--- src/rtl/data_memory.sv ---
// Single-port synchronous data RAM, word-addressed, with registered read data.
// The array is held in flip-flops so that reset can clear every word.
module data_memory #(
  parameter int unsigned DATA_WIDTH = 32,
  parameter int unsigned ADDR_WIDTH = 6,
  parameter int unsigned DEPTH      = 2 ** ADDR_WIDTH
) (
  input  logic                  clk,
  input  logic                  rst,
  input  logic                  ce,
  input  logic                  we,
  input  logic [ADDR_WIDTH-1:0] address,
  input  logic [DATA_WIDTH-1:0] dataIn,
  output logic [DATA_WIDTH-1:0] dataOut
);

  logic [DATA_WIDTH-1:0] mem [DEPTH];

  // ce gates we first, so an undriven we while idle can never write
  always_ff @(posedge clk or posedge rst) begin
    if (rst) begin
      mem     <= '{default: '0};
      dataOut <= '0;
    end else if (ce) begin
      if (we) begin
        mem[address] <= dataIn;
      end else begin
        dataOut <= mem[address];
      end
    end
  end

endmodule

--- config.mk ---
export PLATFORM = ihp-sg13g2
export DESIGN_NAME = data_memory
export DESIGN_NICKNAME = d
export VERILOG_FILES = /design/src/rtl/data_memory.sv
export SDC_FILE = /design/constraint.sdc
export NUM_CORES = 2
export LEC_CHECK = 0
export BUFFER_PORTS_ARGS = -buffer_cell sg13g2_buf_2
export CAP_MARGIN = 10
export CORE_UTILIZATION = 62
export DETAILED_ROUTE_END_ITERATION = 6
export HOLD_SLACK_MARGIN = 0.06
export MAX_ROUTING_LAYER = Metal4
export PLACE_DENSITY = 0.82
export SYNTH_ARGS = -nofsm -noshare
export SYNTH_HDL_FRONTEND = slang
export SYNTH_SLANG_ARGS = --single-unit
--- constraint.sdc ---
create_clock -name clk -period 56.3 [get_ports clk]
set_input_delay 11.26 -clock clk [delete_from_list [all_inputs] [get_ports clk]]
set_output_delay 11.26 -clock clk [all_outputs]
set_load 0.05 [all_outputs]
--- ihp-sg13g2_excerpts/config.mk ---
# From ihp-sg13g2/config.mk (excerpt)
# The design's config.mk overrides what is set with ?=.
export DONT_USE_CELLS += \
sg13g2_lgcp_1 \
sg13g2_sighold \
sg13g2_slgcp_1 \
sg13g2_dfrbp_2
export MIN_ROUTING_LAYER    ?= Metal2
export MAX_ROUTING_LAYER    ?= Metal5
--- ihp-sg13g2_excerpts/tech.lef ---
# From ihp-sg13g2/lef/sg13g2_tech.lef (excerpt)
LAYER Metal2
  TYPE ROUTING ;
  DIRECTION VERTICAL ;
  PITCH 0.48 ;
  WIDTH 0.20 ;
END Metal2
LAYER Metal3
  TYPE ROUTING ;
  DIRECTION HORIZONTAL ;
  PITCH 0.42 ;
  WIDTH 0.20 ;
END Metal3
LAYER Metal4
  TYPE ROUTING ;
  DIRECTION VERTICAL ;
  PITCH 0.48 ;
  WIDTH 0.20 ;
END Metal4
LAYER Metal5
  TYPE ROUTING ;
  DIRECTION HORIZONTAL ;
  PITCH 0.42 ;
  WIDTH 0.20 ;
END Metal5
# From ihp-sg13g2/lef/sg13g2_stdcell.lef (excerpt)
SITE CoreSite
  CLASS CORE ;
  SIZE 0.48 BY 3.78 ;
END CoreSite
--- ihp-sg13g2_excerpts/setRC.tcl ---
# From ihp-sg13g2/setRC.tcl (excerpt)
# kohm/um and pF/um, for estimates until the routed wires are extracted.
set_layer_rc -layer Metal2 -resistance 2.53519E-03 -capacitance 1.69121E-04
set_layer_rc -layer Metal3 -resistance 1.54329E-03 -capacitance 1.82832E-04
set_layer_rc -layer Metal4 -resistance 6.31424E-04 -capacitance 1.66454E-04
set_layer_rc -layer Metal5 -resistance 6.84051E-04 -capacitance 8.57431E-05
set_wire_rc -signal -resistance 2.07259E-03 -capacitance 1.73072E-04
set_wire_rc -clock -resistance 2.48603E-03 -capacitance 1.44812E-04
--- ihp-sg13g2_excerpts/cells.lib ---
/* An excerpt, not the whole library; the values are those that the flow read. Cells: for some kinds
   of gate, the type with the most instances after synthesis. Some cells of the worst setup path
   after layout are included. Some of that path's arcs have their delay table, with only the index
   points near the path's slews and loads. Where several tables fit an arc's edges, the slowest sets
   its delay; tables that set no delay on this path are left out. Everything else is left out. */
/* ihp-sg13g2/lib/sg13g2_stdcell_typ_1p20V_25C.lib */
library (sg13g2_stdcell_typ_1p20V_25C) {
  delay_model : table_lookup;
  capacitive_load_unit (1,pf);
  leakage_power_unit : "1pW";
  time_unit : "1ns";
  voltage_unit : "1V";
  input_threshold_pct_fall : 50;
  input_threshold_pct_rise : 50;
  nom_temperature : 25;
  nom_voltage : 1.2;
  output_threshold_pct_fall : 50;
  output_threshold_pct_rise : 50;
  slew_lower_threshold_pct_fall : 20;
  slew_lower_threshold_pct_rise : 20;
  slew_upper_threshold_pct_fall : 80;
  slew_upper_threshold_pct_rise : 80;
  operating_conditions (sg13g2_stdcell_typ_1p20V_25C) {
    process : 1;
    temperature : 25;
    voltage : 1.2;
  }
  lu_table_template (TIMING_DELAY_7x7ds1) {
    variable_1 : input_net_transition;
    variable_2 : total_output_net_capacitance;
  }
  cell (sg13g2_a22oi_1) {
    area : 10.8486;
    cell_leakage_power : 138.865;
    pin (Y) {
      direction : "output";
      function : "!((A1*A2)+(B1*B2))";
      max_capacitance : 0.3;
    }
    pin (A1) {
      direction : "input";
      capacitance : 0.00310361;
    }
    pin (A2) {
      direction : "input";
      capacitance : 0.00309569;
    }
    pin (B1) {
      direction : "input";
      capacitance : 0.00303787;
    }
    pin (B2) {
      direction : "input";
      capacitance : 0.00301539;
    }
  }
  cell (sg13g2_buf_1) {
    area : 7.2576;
    pin (X) {
      direction : "output";
      function : "A";
      max_capacitance : 0.3;
      timing () {
        related_pin : "A";
        timing_sense : positive_unate;
        timing_type : combinational;
        cell_rise (TIMING_DELAY_7x7ds1) {
          index_1 ("0.0186, 0.0966, 0.174, 0.3294, 0.6408, 1.263");
          index_2 ("0.039, 0.0648, 0.108, 0.18, 0.3");
          values ( \
            "0.158891, 0.230819, 0.350969, 0.551218, 0.884669", \
            "0.192875, 0.26469, 0.385024, 0.585176, 0.91895", \
            "0.214343, 0.286279, 0.406452, 0.606907, 0.940268", \
            "0.246186, 0.317797, 0.437829, 0.63809, 0.971759", \
            "0.292117, 0.363637, 0.483223, 0.683356, 1.01661", \
            "0.358203, 0.429152, 0.5489, 0.747993, 1.08054" \
          );
        }
      }
    }
    pin (A) {
      direction : "input";
      capacitance : 0.00226339;
    }
  }
  cell (sg13g2_buf_2) {
    area : 9.072;
    pin (X) {
      direction : "output";
      function : "A";
      max_capacitance : 0.6;
      timing () {
        related_pin : "A";
        timing_sense : positive_unate;
        timing_type : combinational;
        cell_rise (TIMING_DELAY_7x7ds1) {
          index_1 ("0.0186, 0.0966");
          index_2 ("0.0468, 0.078");
          values ( \
            "0.126202, 0.169967", \
            "0.164723, 0.20844" \
          );
        }
      }
    }
    pin (A) {
      direction : "input";
      capacitance : 0.00261926;
    }
  }
  cell (sg13g2_buf_8) {
    area : 23.5872;
    cell_leakage_power : 692.69;
    pin (X) {
      direction : "output";
      function : "A";
      max_capacitance : 2.4;
    }
    pin (A) {
      direction : "input";
      capacitance : 0.00856578;
    }
  }
  cell (sg13g2_dfrbpq_1) {
    area : 48.9888;
    cell_leakage_power : 510.516;
    pin (Q) {
      direction : "output";
      function : "IQ";
      max_capacitance : 0.3;
    }
    pin (CLK) {
      direction : "input";
      capacitance : 0.00276968;
    }
    pin (D) {
      direction : "input";
      capacitance : 0.00141962;
    }
    pin (RESET_B) {
      direction : "input";
      capacitance : 0.00508666;
    }
    ff (IQ,IQN) {
      clear : "RESET_B'";
      clocked_on : "CLK";
      next_state : "D";
    }
  }
  cell (sg13g2_mux2_1) {
    area : 18.144;
    cell_leakage_power : 246.339;
    pin (X) {
      direction : "output";
      function : "(!S*A0)+(S*A1)";
      max_capacitance : 0.3;
      timing () {
        related_pin : "S";
        timing_sense : negative_unate;
        timing_type : combinational;
        when : "(A0 * !A1)";
        cell_fall (TIMING_DELAY_7x7ds1) {
          index_1 ("0.174, 0.3294, 0.6408");
          index_2 ("0.001, 0.0234");
          values ( \
            "0.193266, 0.259153", \
            "0.223782, 0.289763", \
            "0.268417, 0.334422" \
          );
        }
      }
    }
    pin (A0) {
      direction : "input";
      capacitance : 0.00278055;
    }
    pin (A1) {
      direction : "input";
      capacitance : 0.00288461;
    }
    pin (S) {
      direction : "input";
      capacitance : 0.00505031;
    }
  }
  cell (sg13g2_nand2_2) {
    area : 10.8864;
    pin (Y) {
      direction : "output";
      function : "!(A*B)";
      max_capacitance : 0.6;
      timing () {
        related_pin : "B";
        timing_sense : negative_unate;
        timing_type : combinational;
        cell_fall (TIMING_DELAY_7x7ds1) {
          index_1 ("0.3294, 0.6408, 1.263");
          index_2 ("0.0468, 0.078, 0.1296");
          values ( \
            "0.253501, 0.332187, 0.450887", \
            "0.33448, 0.431088, 0.567201", \
            "0.454795, 0.580609, 0.752435" \
          );
        }
      }
    }
    pin (A) {
      direction : "input";
      capacitance : 0.00559162;
    }
    pin (B) {
      direction : "input";
      capacitance : 0.00571313;
    }
  }
  cell (sg13g2_nand2b_1) {
    area : 9.072;
    pin (Y) {
      direction : "output";
      function : "!(!A_N*B)";
      max_capacitance : 0.3;
      timing () {
        related_pin : "B";
        timing_sense : negative_unate;
        timing_type : combinational;
        cell_fall (TIMING_DELAY_7x7ds1) {
          index_1 ("0.174, 0.3294");
          index_2 ("0.0234, 0.039");
          values ( \
            "0.198831, 0.266945", \
            "0.24977, 0.326231" \
          );
        }
      }
    }
    pin (A_N) {
      direction : "input";
      capacitance : 0.00224218;
    }
    pin (B) {
      direction : "input";
      capacitance : 0.00302537;
    }
  }
  cell (sg13g2_nor2_1) {
    area : 7.2576;
    pin (Y) {
      direction : "output";
      function : "!(A+B)";
      max_capacitance : 0.3;
      timing () {
        related_pin : "B";
        timing_sense : negative_unate;
        timing_type : combinational;
        cell_rise (TIMING_DELAY_7x7ds1) {
          index_1 ("0.0966, 0.174, 0.3294, 0.6408");
          index_2 ("0.0648, 0.108");
          values ( \
            "0.442158, 0.690831", \
            "0.476635, 0.725244", \
            "0.54924, 0.798443", \
            "0.682432, 0.944948" \
          );
        }
      }
    }
    pin (A) {
      direction : "input";
      capacitance : 0.00304068;
    }
    pin (B) {
      direction : "input";
      capacitance : 0.00291906;
    }
  }
  cell (sg13g2_nor2_2) {
    area : 10.8864;
    pin (Y) {
      direction : "output";
      function : "!(A+B)";
      max_capacitance : 0.3;
      timing () {
        related_pin : "A";
        timing_sense : negative_unate;
        timing_type : combinational;
        cell_rise (TIMING_DELAY_7x7ds1) {
          index_1 ("0.174, 0.3294");
          index_2 ("0.039, 0.0648, 0.108, 0.18");
          values ( \
            "0.209575, 0.286174, 0.411712, 0.620061", \
            "0.254663, 0.338018, 0.468399, 0.678387" \
          );
        }
      }
    }
    pin (A) {
      direction : "input";
      capacitance : 0.00580332;
    }
    pin (B) {
      direction : "input";
      capacitance : 0.00560432;
    }
  }
}
Word level (Yosys, flattened, before mapping)

Index checks and enable logic that the tools add are counted.

Register bits after elaboration: 2080
Input bits: 42
Word-level logic and storage cells: 78

Order comparisons: 2
Multiplexer cells: 6
Bitwise operators: 2
Reduce and logical (&&, ||, !) cells: 3

Operators with widths:

| operator           | number |
|---|---|
| $bwmux 2048        | 1 |
| $bmux 32 s6        | 1 |
| $demux 32 s6       | 1 |
| $mux 32            | 3 |
| $ge 7x7->1 const B | 1 |
| $lt 7x1->1 const B | 1 |
| $not 6->7          | 1 |
| $reduce_and 2->1   | 2 |
| $logic_and 1x1->1  | 1 |
| $not 1->1          | 1 |

Depth between registers and ports, before layout

Depth after elaboration: 6
Mapped depth: 12
Depth with buffers taken out: 6

Worst setup path after synthesis

No wires, ideal clock.

Path kind: input to register
From: input port address[1]
To: register dataOut[18]
Library setup time: 0.128 ns
Arrival time: 12.254 ns
Path slack: 43.917 ns
Cell stages on the path: 11
Buffers on the path: 5
Cell sequence: buf_8 -> buf_16 -> buf_16 -> and2_2 -> buf_8 -> buf_16 -> a221oi_1 -> o21ai_1 -> a221oi_1 -> and4_1 -> a22oi_1

Cells in the longest elaborated chain, start to end: 4

Ends and longest elaborated chain:

| what                                        | RTL line | RTL |
|---|---|---|
| start: declaration                          | 12       | `input logic [ADDR_WIDTH-1:0] address,` |
| $not 6->7 (not written as such)             | 28       | `dataOut <= mem[address];` |
| $bmux 32 s6                                 | 28       |  |
| $mux 32 (not written as such) (2 in series) | 28       |  |
| end signal: assignment                      | 28       |  |
| end: declaration                            | 14       | `output logic [DATA_WIDTH-1:0] dataOut` |

Every way passes these cells. The select of a mux whose other input is x is not followed.
A chain may end at the register's enable or synchronous reset.

Worst setup path after layout

From: input port address[2]
To: register mem[102] (netlist name)

Cells in the longest elaborated chain, start to end: 6
Elaborated cells on any way between the ends: 7
Classes of those cells: order compare (2); mux (3); bitwise (1); reduce/logical (1)

Ends and longest elaborated chain:

| what                                                           | RTL line | RTL |
|---|---|---|
| $not 6->7 (not written as such) *                              | 26       | `mem[address] <= dataIn;` |
| $ge 7x7->1 (not written as such) or $lt 7x1->1 (tied branches) | 26       |  |
| $logic_and 1x1->1 (not written as such)                        | 26       |  |
| $mux 32 (not written as such)                                  | 26       |  |
| $demux 32 s6 *                                                 | 26       |  |
| $bwmux 2048 *                                                  | 26       |  |
| end signal: indexed assignment                                 | 26       |  |
| end: declaration                                               | 17       | `logic [DATA_WIDTH-1:0] mem [DEPTH];` |

Every way passes the cells marked *; elsewhere a longest branch is shown, timed or not.

Use of the excerpt's cells after synthesis

Cells by type:

| cell             | number | total area (um^2) |
|---|---|---|
| mux2_1           | 2365   | 42910.6 |
| dfrbpq_1         | 2080   | 101896.7 |
| a22oi_1          | 363    | 3938.0 |
| buf_8            | 342    | 8066.8 |
| buf_1            | 265    | 1923.3 |
| nor2_1           | 104    | 754.8 |
| buf_2            | 65     | 589.7 |
| nand2b_1         | 42     | 381.0 |
| nor2_2           | 27     | 293.9 |
| nand2_2          | 12     | 130.6 |
| other types (26) | 1287   | 19464.9 |
| total            | 6952   | 180350.3 |

Slew, load and delay along the final worst setup path

Loads are pin plus wire capacitance. Wire resistance can move a delay away from a plain table lookup.

Path kind: input to register
Input arrival: 11.2600 ns

Arc by arc:

| cell     | timing arc | edges        | input wire delay (ns) | input transition (ns) | output load (pF) | cell delay (ns) |
|---|---|---|---|---|---|---|
| buf_2    | A -> X     | rise -> rise | 0.0000                | 0.0001                | 0.0637           | 0.1394 |
| buf_1    | A -> X     | rise -> rise | 0.0031                | 0.1356                | 0.0678           | 0.2815 |
| nand2b_1 | B -> Y     | rise -> fall | 0.0045                | 0.2802                | 0.0286           | 0.2581 |
| nor2_1   | B -> Y     | fall -> rise | 0.0002                | 0.1995                | 0.0778           | 0.5628 |
| nand2_2  | B -> Y     | rise -> fall | 0.0010                | 0.6442                | 0.0608           | 0.3783 |
| nor2_2   | A -> Y     | fall -> rise | 0.0006                | 0.2718                | 0.0728           | 0.3403 |
| buf_1    | A -> X     | rise -> rise | 0.0002                | 0.4434                | 0.1123           | 0.4638 |
| buf_1    | A -> X     | rise -> rise | 0.0030                | 0.4591                | 0.0877           | 0.3970 |
| buf_1    | A -> X     | rise -> rise | 0.0067                | 0.3605                | 0.0934           | 0.3996 |
| mux2_1   | S -> X     | rise -> fall | 0.0004                | 0.3830                | 0.0079           | 0.2518 |

Arrival time: 14.7525 ns
Data required time: 56.6192 ns
Path slack: 41.8668 ns

==> run_results.csv <==
group,metric,value,unit
clock_tree,htreeDepth,6,
clock_tree,clock_path_buffers,4,
die,fp.coreArea,0.289,mm²
timing,timing.final.crit_share,0.256,
critical_path,required,56.62,ns
die,dieWidth,574,µm
finish,fin_util,0.667,
critical_path,cpMaxStageDelayCell,"nor2_1",
pwr,p_leak,7630,nW
critical_path,cp-start-kind,"primary input",
detailed_routing,dr.first_iter.drc_count,6118,
timing,min_period,14.43,ns
synthesis,avgSynthCellArea,25.9,µm²
outcome,violations,"max-fanout violations",
global_routing,antenna_found_initial,0,
clock_tree,cts_setup_buffers,0,
synthesis,synth-main-ff-cell,"dfrbpq_1",
pwr,peakVddDrop,0.341,mV
timing,fin_skew,0.0152,ns
clock_tree,hold_buffers,0,
finish,finalNetCount,7877,
placed_design,io_buffers,73,
global_routing,grt_pass1_vias,67600,
finish,syn_to_final_growth,7.00,%
detailed_routing,drtAntennaViolNets,0,
synthesis,synth_common_cells,"mux2_1, dfrbpq_1, a22oi_1",
global_routing,overflow,0,
clock_tree,cts-root-buf,"buf_16",
timing,rsz0062_at_grt,"false",
clock_tree,tritoncts,"done",
critical_path,cpMostUsedCell,"buf_1",
die,start_util,0.623,
detailed_routing,wirelength_metal2,206000,µm
clock_tree,ctsResizeCount,0,
synthesis,synth_fp_nets,6994,
detailed_routing,drc,0,
pwr,intPower,3.19,mW
die,nWellTaps,0,
pwr,power.combinational.fraction,0.061,
synthesis,synth_area_leaders,"dfrbpq_1, mux2_1, buf_8",
detailed_routing,drt_wl_total,443000,µm
timing,tns,0,ns
detailed_routing,drt_first_pass_iters,5,
outcome,run_status,"complete, but fails checks",
synthesis,yosysTopAreaCellShare,0.565,
timing,fanout_violations,1,
synthesis,synth_area,0.180,mm²
timing,max_freq,69.3,MHz
clock_tree,cts.sinks,2080,
synthesis,synth_top_cell_by_area,"dfrbpq_1",
hold_path,hold_path.class,"reg2reg",
critical_path,cp-end-kind,"flip-flop",
detailed_routing,via_count,67400,
global_routing,grt_pass1_wl,625000,µm
critical_path,worstPathCellList,"buf_2 -> buf_1 -> nand2b_1 -> nor2_1 -> nand2_2 -> nor2_2 -> buf_1 -> buf_1 -> buf_1 -> mux2_1",
detailed_routing,wl_per_cell,56.5,µm
pwr,power_switching_share,0.165,
die,fp.dieH,574,µm
synthesis,yosys_warnings,1,
synthesis,yosysSeqAreaShare,0.565,
synthesis,synth-seq-cells,2080,
timing,worst_slew_pin_slew,1.17,ns
finish,layout-drive-gt1-share,0.0603,
timing,hold_ws,0.309,ns
placed_design,dp_hpwl,318000,µm
pwr,seqPwrFrac,0.578,
die,num_rows,142,
critical_path,crit_fanout,8,
die,io_pins,74,
clock_tree,cts_buffers,341,
critical_path,cp_top_family,"buffers and inverters",
pwr,pwr_density_cell,19.8,mW/mm²
timing,relSlewSlack,0.533,
synthesis,netlist_instances,6952,
synthesis,synth.most_common_cell,"mux2_1",
critical_path,criticalPathCategory,"in2reg",
detailed_routing,wl_metal4,31200,µm
finish,n_antenna_cell,0,
clock_tree,clkSlewWorstSetupHoldPaths,0.02,ns
die,dieArea,0.330,mm²
global_routing,grt_usage,0.229,
timing,hold_viol_final,0,
timing,maxSlewViolCount,0,
global_routing,grt_max_degree,17,
clock_tree,clk_latency,0.45,ns
pwr,clkPwrFrac,0.361,
finish,nFillCells,11500,
detailed_routing,avgViaCountPerCell,8.59,
pwr,p_sw,0.630,mW
placed_design,place.gp.congestion,0.638,
critical_path,crit_arrival,14.75,ns
synthesis,ys_types,36,
timing,setup_violations,0,
detailed_routing,wl_metal3,206000,µm
critical_path,cp_num_buf_inv,5,
critical_path,max_stage_delay,0.56,ns
job,maxCapViolations,0,
## placed cells by master (no fill, tap or decap), drive strengths merged, types with 8 or more instances in the layout
cell / netlist / layout
a21oi: 132 / 132
and4: 27 / 27
nand3b: 8 / 8
o21ai: 190 / 190
or2: 8 / 8
and3: 10 / 10
inv: 48 / 48
a221oi: 222 / 222
nand3: 40 / 40
a22oi: 363 / 363
a21o: 71 / 71
nand2: 90 / 90
and2: 44 / 44
nand2b: 43 / 43
nor4: 12 / 12
nor2: 131 / 131
nor3: 11 / 11
mux4: 169 / 169
buf: 853 / 1746
dfrbpq: 2080 / 2080
nor2b: 22 / 22
mux2: 2365 / 2365
## worst reg2reg max path, delay by kind of cell (launching register included)
family | cells | stage delay, ns
AO/OA/AOI/OAI | 2 | 0.33
flip-flops | 1 | 0.18
multiplexers | 1 | 0.20
AND/OR/NAND/NOR | 2 | 0.57
## layout make-up
type,instances,area [µm²],share of cell area
flip-flops and latches,2080,102000,0.528
multi-input cells,3971,64600,0.335
clock buffers,353,16000,0.0830
repair buffers,1393,10200,0.0531
inverters,48,261,0.00135
## power by group through the flow
| stage | registers, mW | logic, mW | clock network (mW) |
|---|---|---|---|
| floorplan | 2.46 | 0.171 | 0 |
| global placement | 2.22 | 0.217 | 0 |
| detailed placement | 2.22 | 0.223 | 0 |
| CTS | 2.21 | 0.226 | 1.36 |
| global route | 2.22 | 0.244 | 1.41 |
| finish | 2.21 | 0.232 | 1.38 |
## worst paths after layout
path	start	endpoint	slack, ns	depth (start not counted)
max in group asynchronous	rst	mem[1959]	42.34	13
setup reg to reg	mem[1079]	dataOut[23]	54.88	5
min in group asynchronous	rst	mem[461]	11.13	2
hold / removal	mem[702]	mem[702]	0.31	2
setup / recovery	address[2]	mem[102]	41.87	10
hold reg to reg	mem[702]	mem[702]	0.31	2
## routing by layer
metal,vias up,track usage,share of wire
Metal5,-,-,0
Metal4,0,0.00924,0.070
Metal3,3675,0.280,0.47
Metal2,34500,0.388,0.46
Metal1,29200,-,-
## cell families after synthesis
kind of cell           synth area share
muxes                             0.274
DFF                               0.565
AOI/OAI and AO/OA                0.0609
buffers and inverters            0.0771
and+or+nand+nor                  0.0234
## state kept, by name, indices dropped and copies added (netlist names)
register / flops
dataOut: 32
mem: 2048
## through the flow
step,power [mW],std cells,worst slack [ns],area (µm²)
2_1_floorplan,2.63,6952,10.07,180000
3_3_place_gp,2.44,7492,41.69,177000
3_5_place_dp,2.45,7492,41.62,177000
4_1_cts,3.79,7845,42.19,193000
5_1_grt,3.87,7845,41.97,193000
6_report,3.82,7845,41.87,193000
No activity file was read; power rests on OpenSTA's default activity.
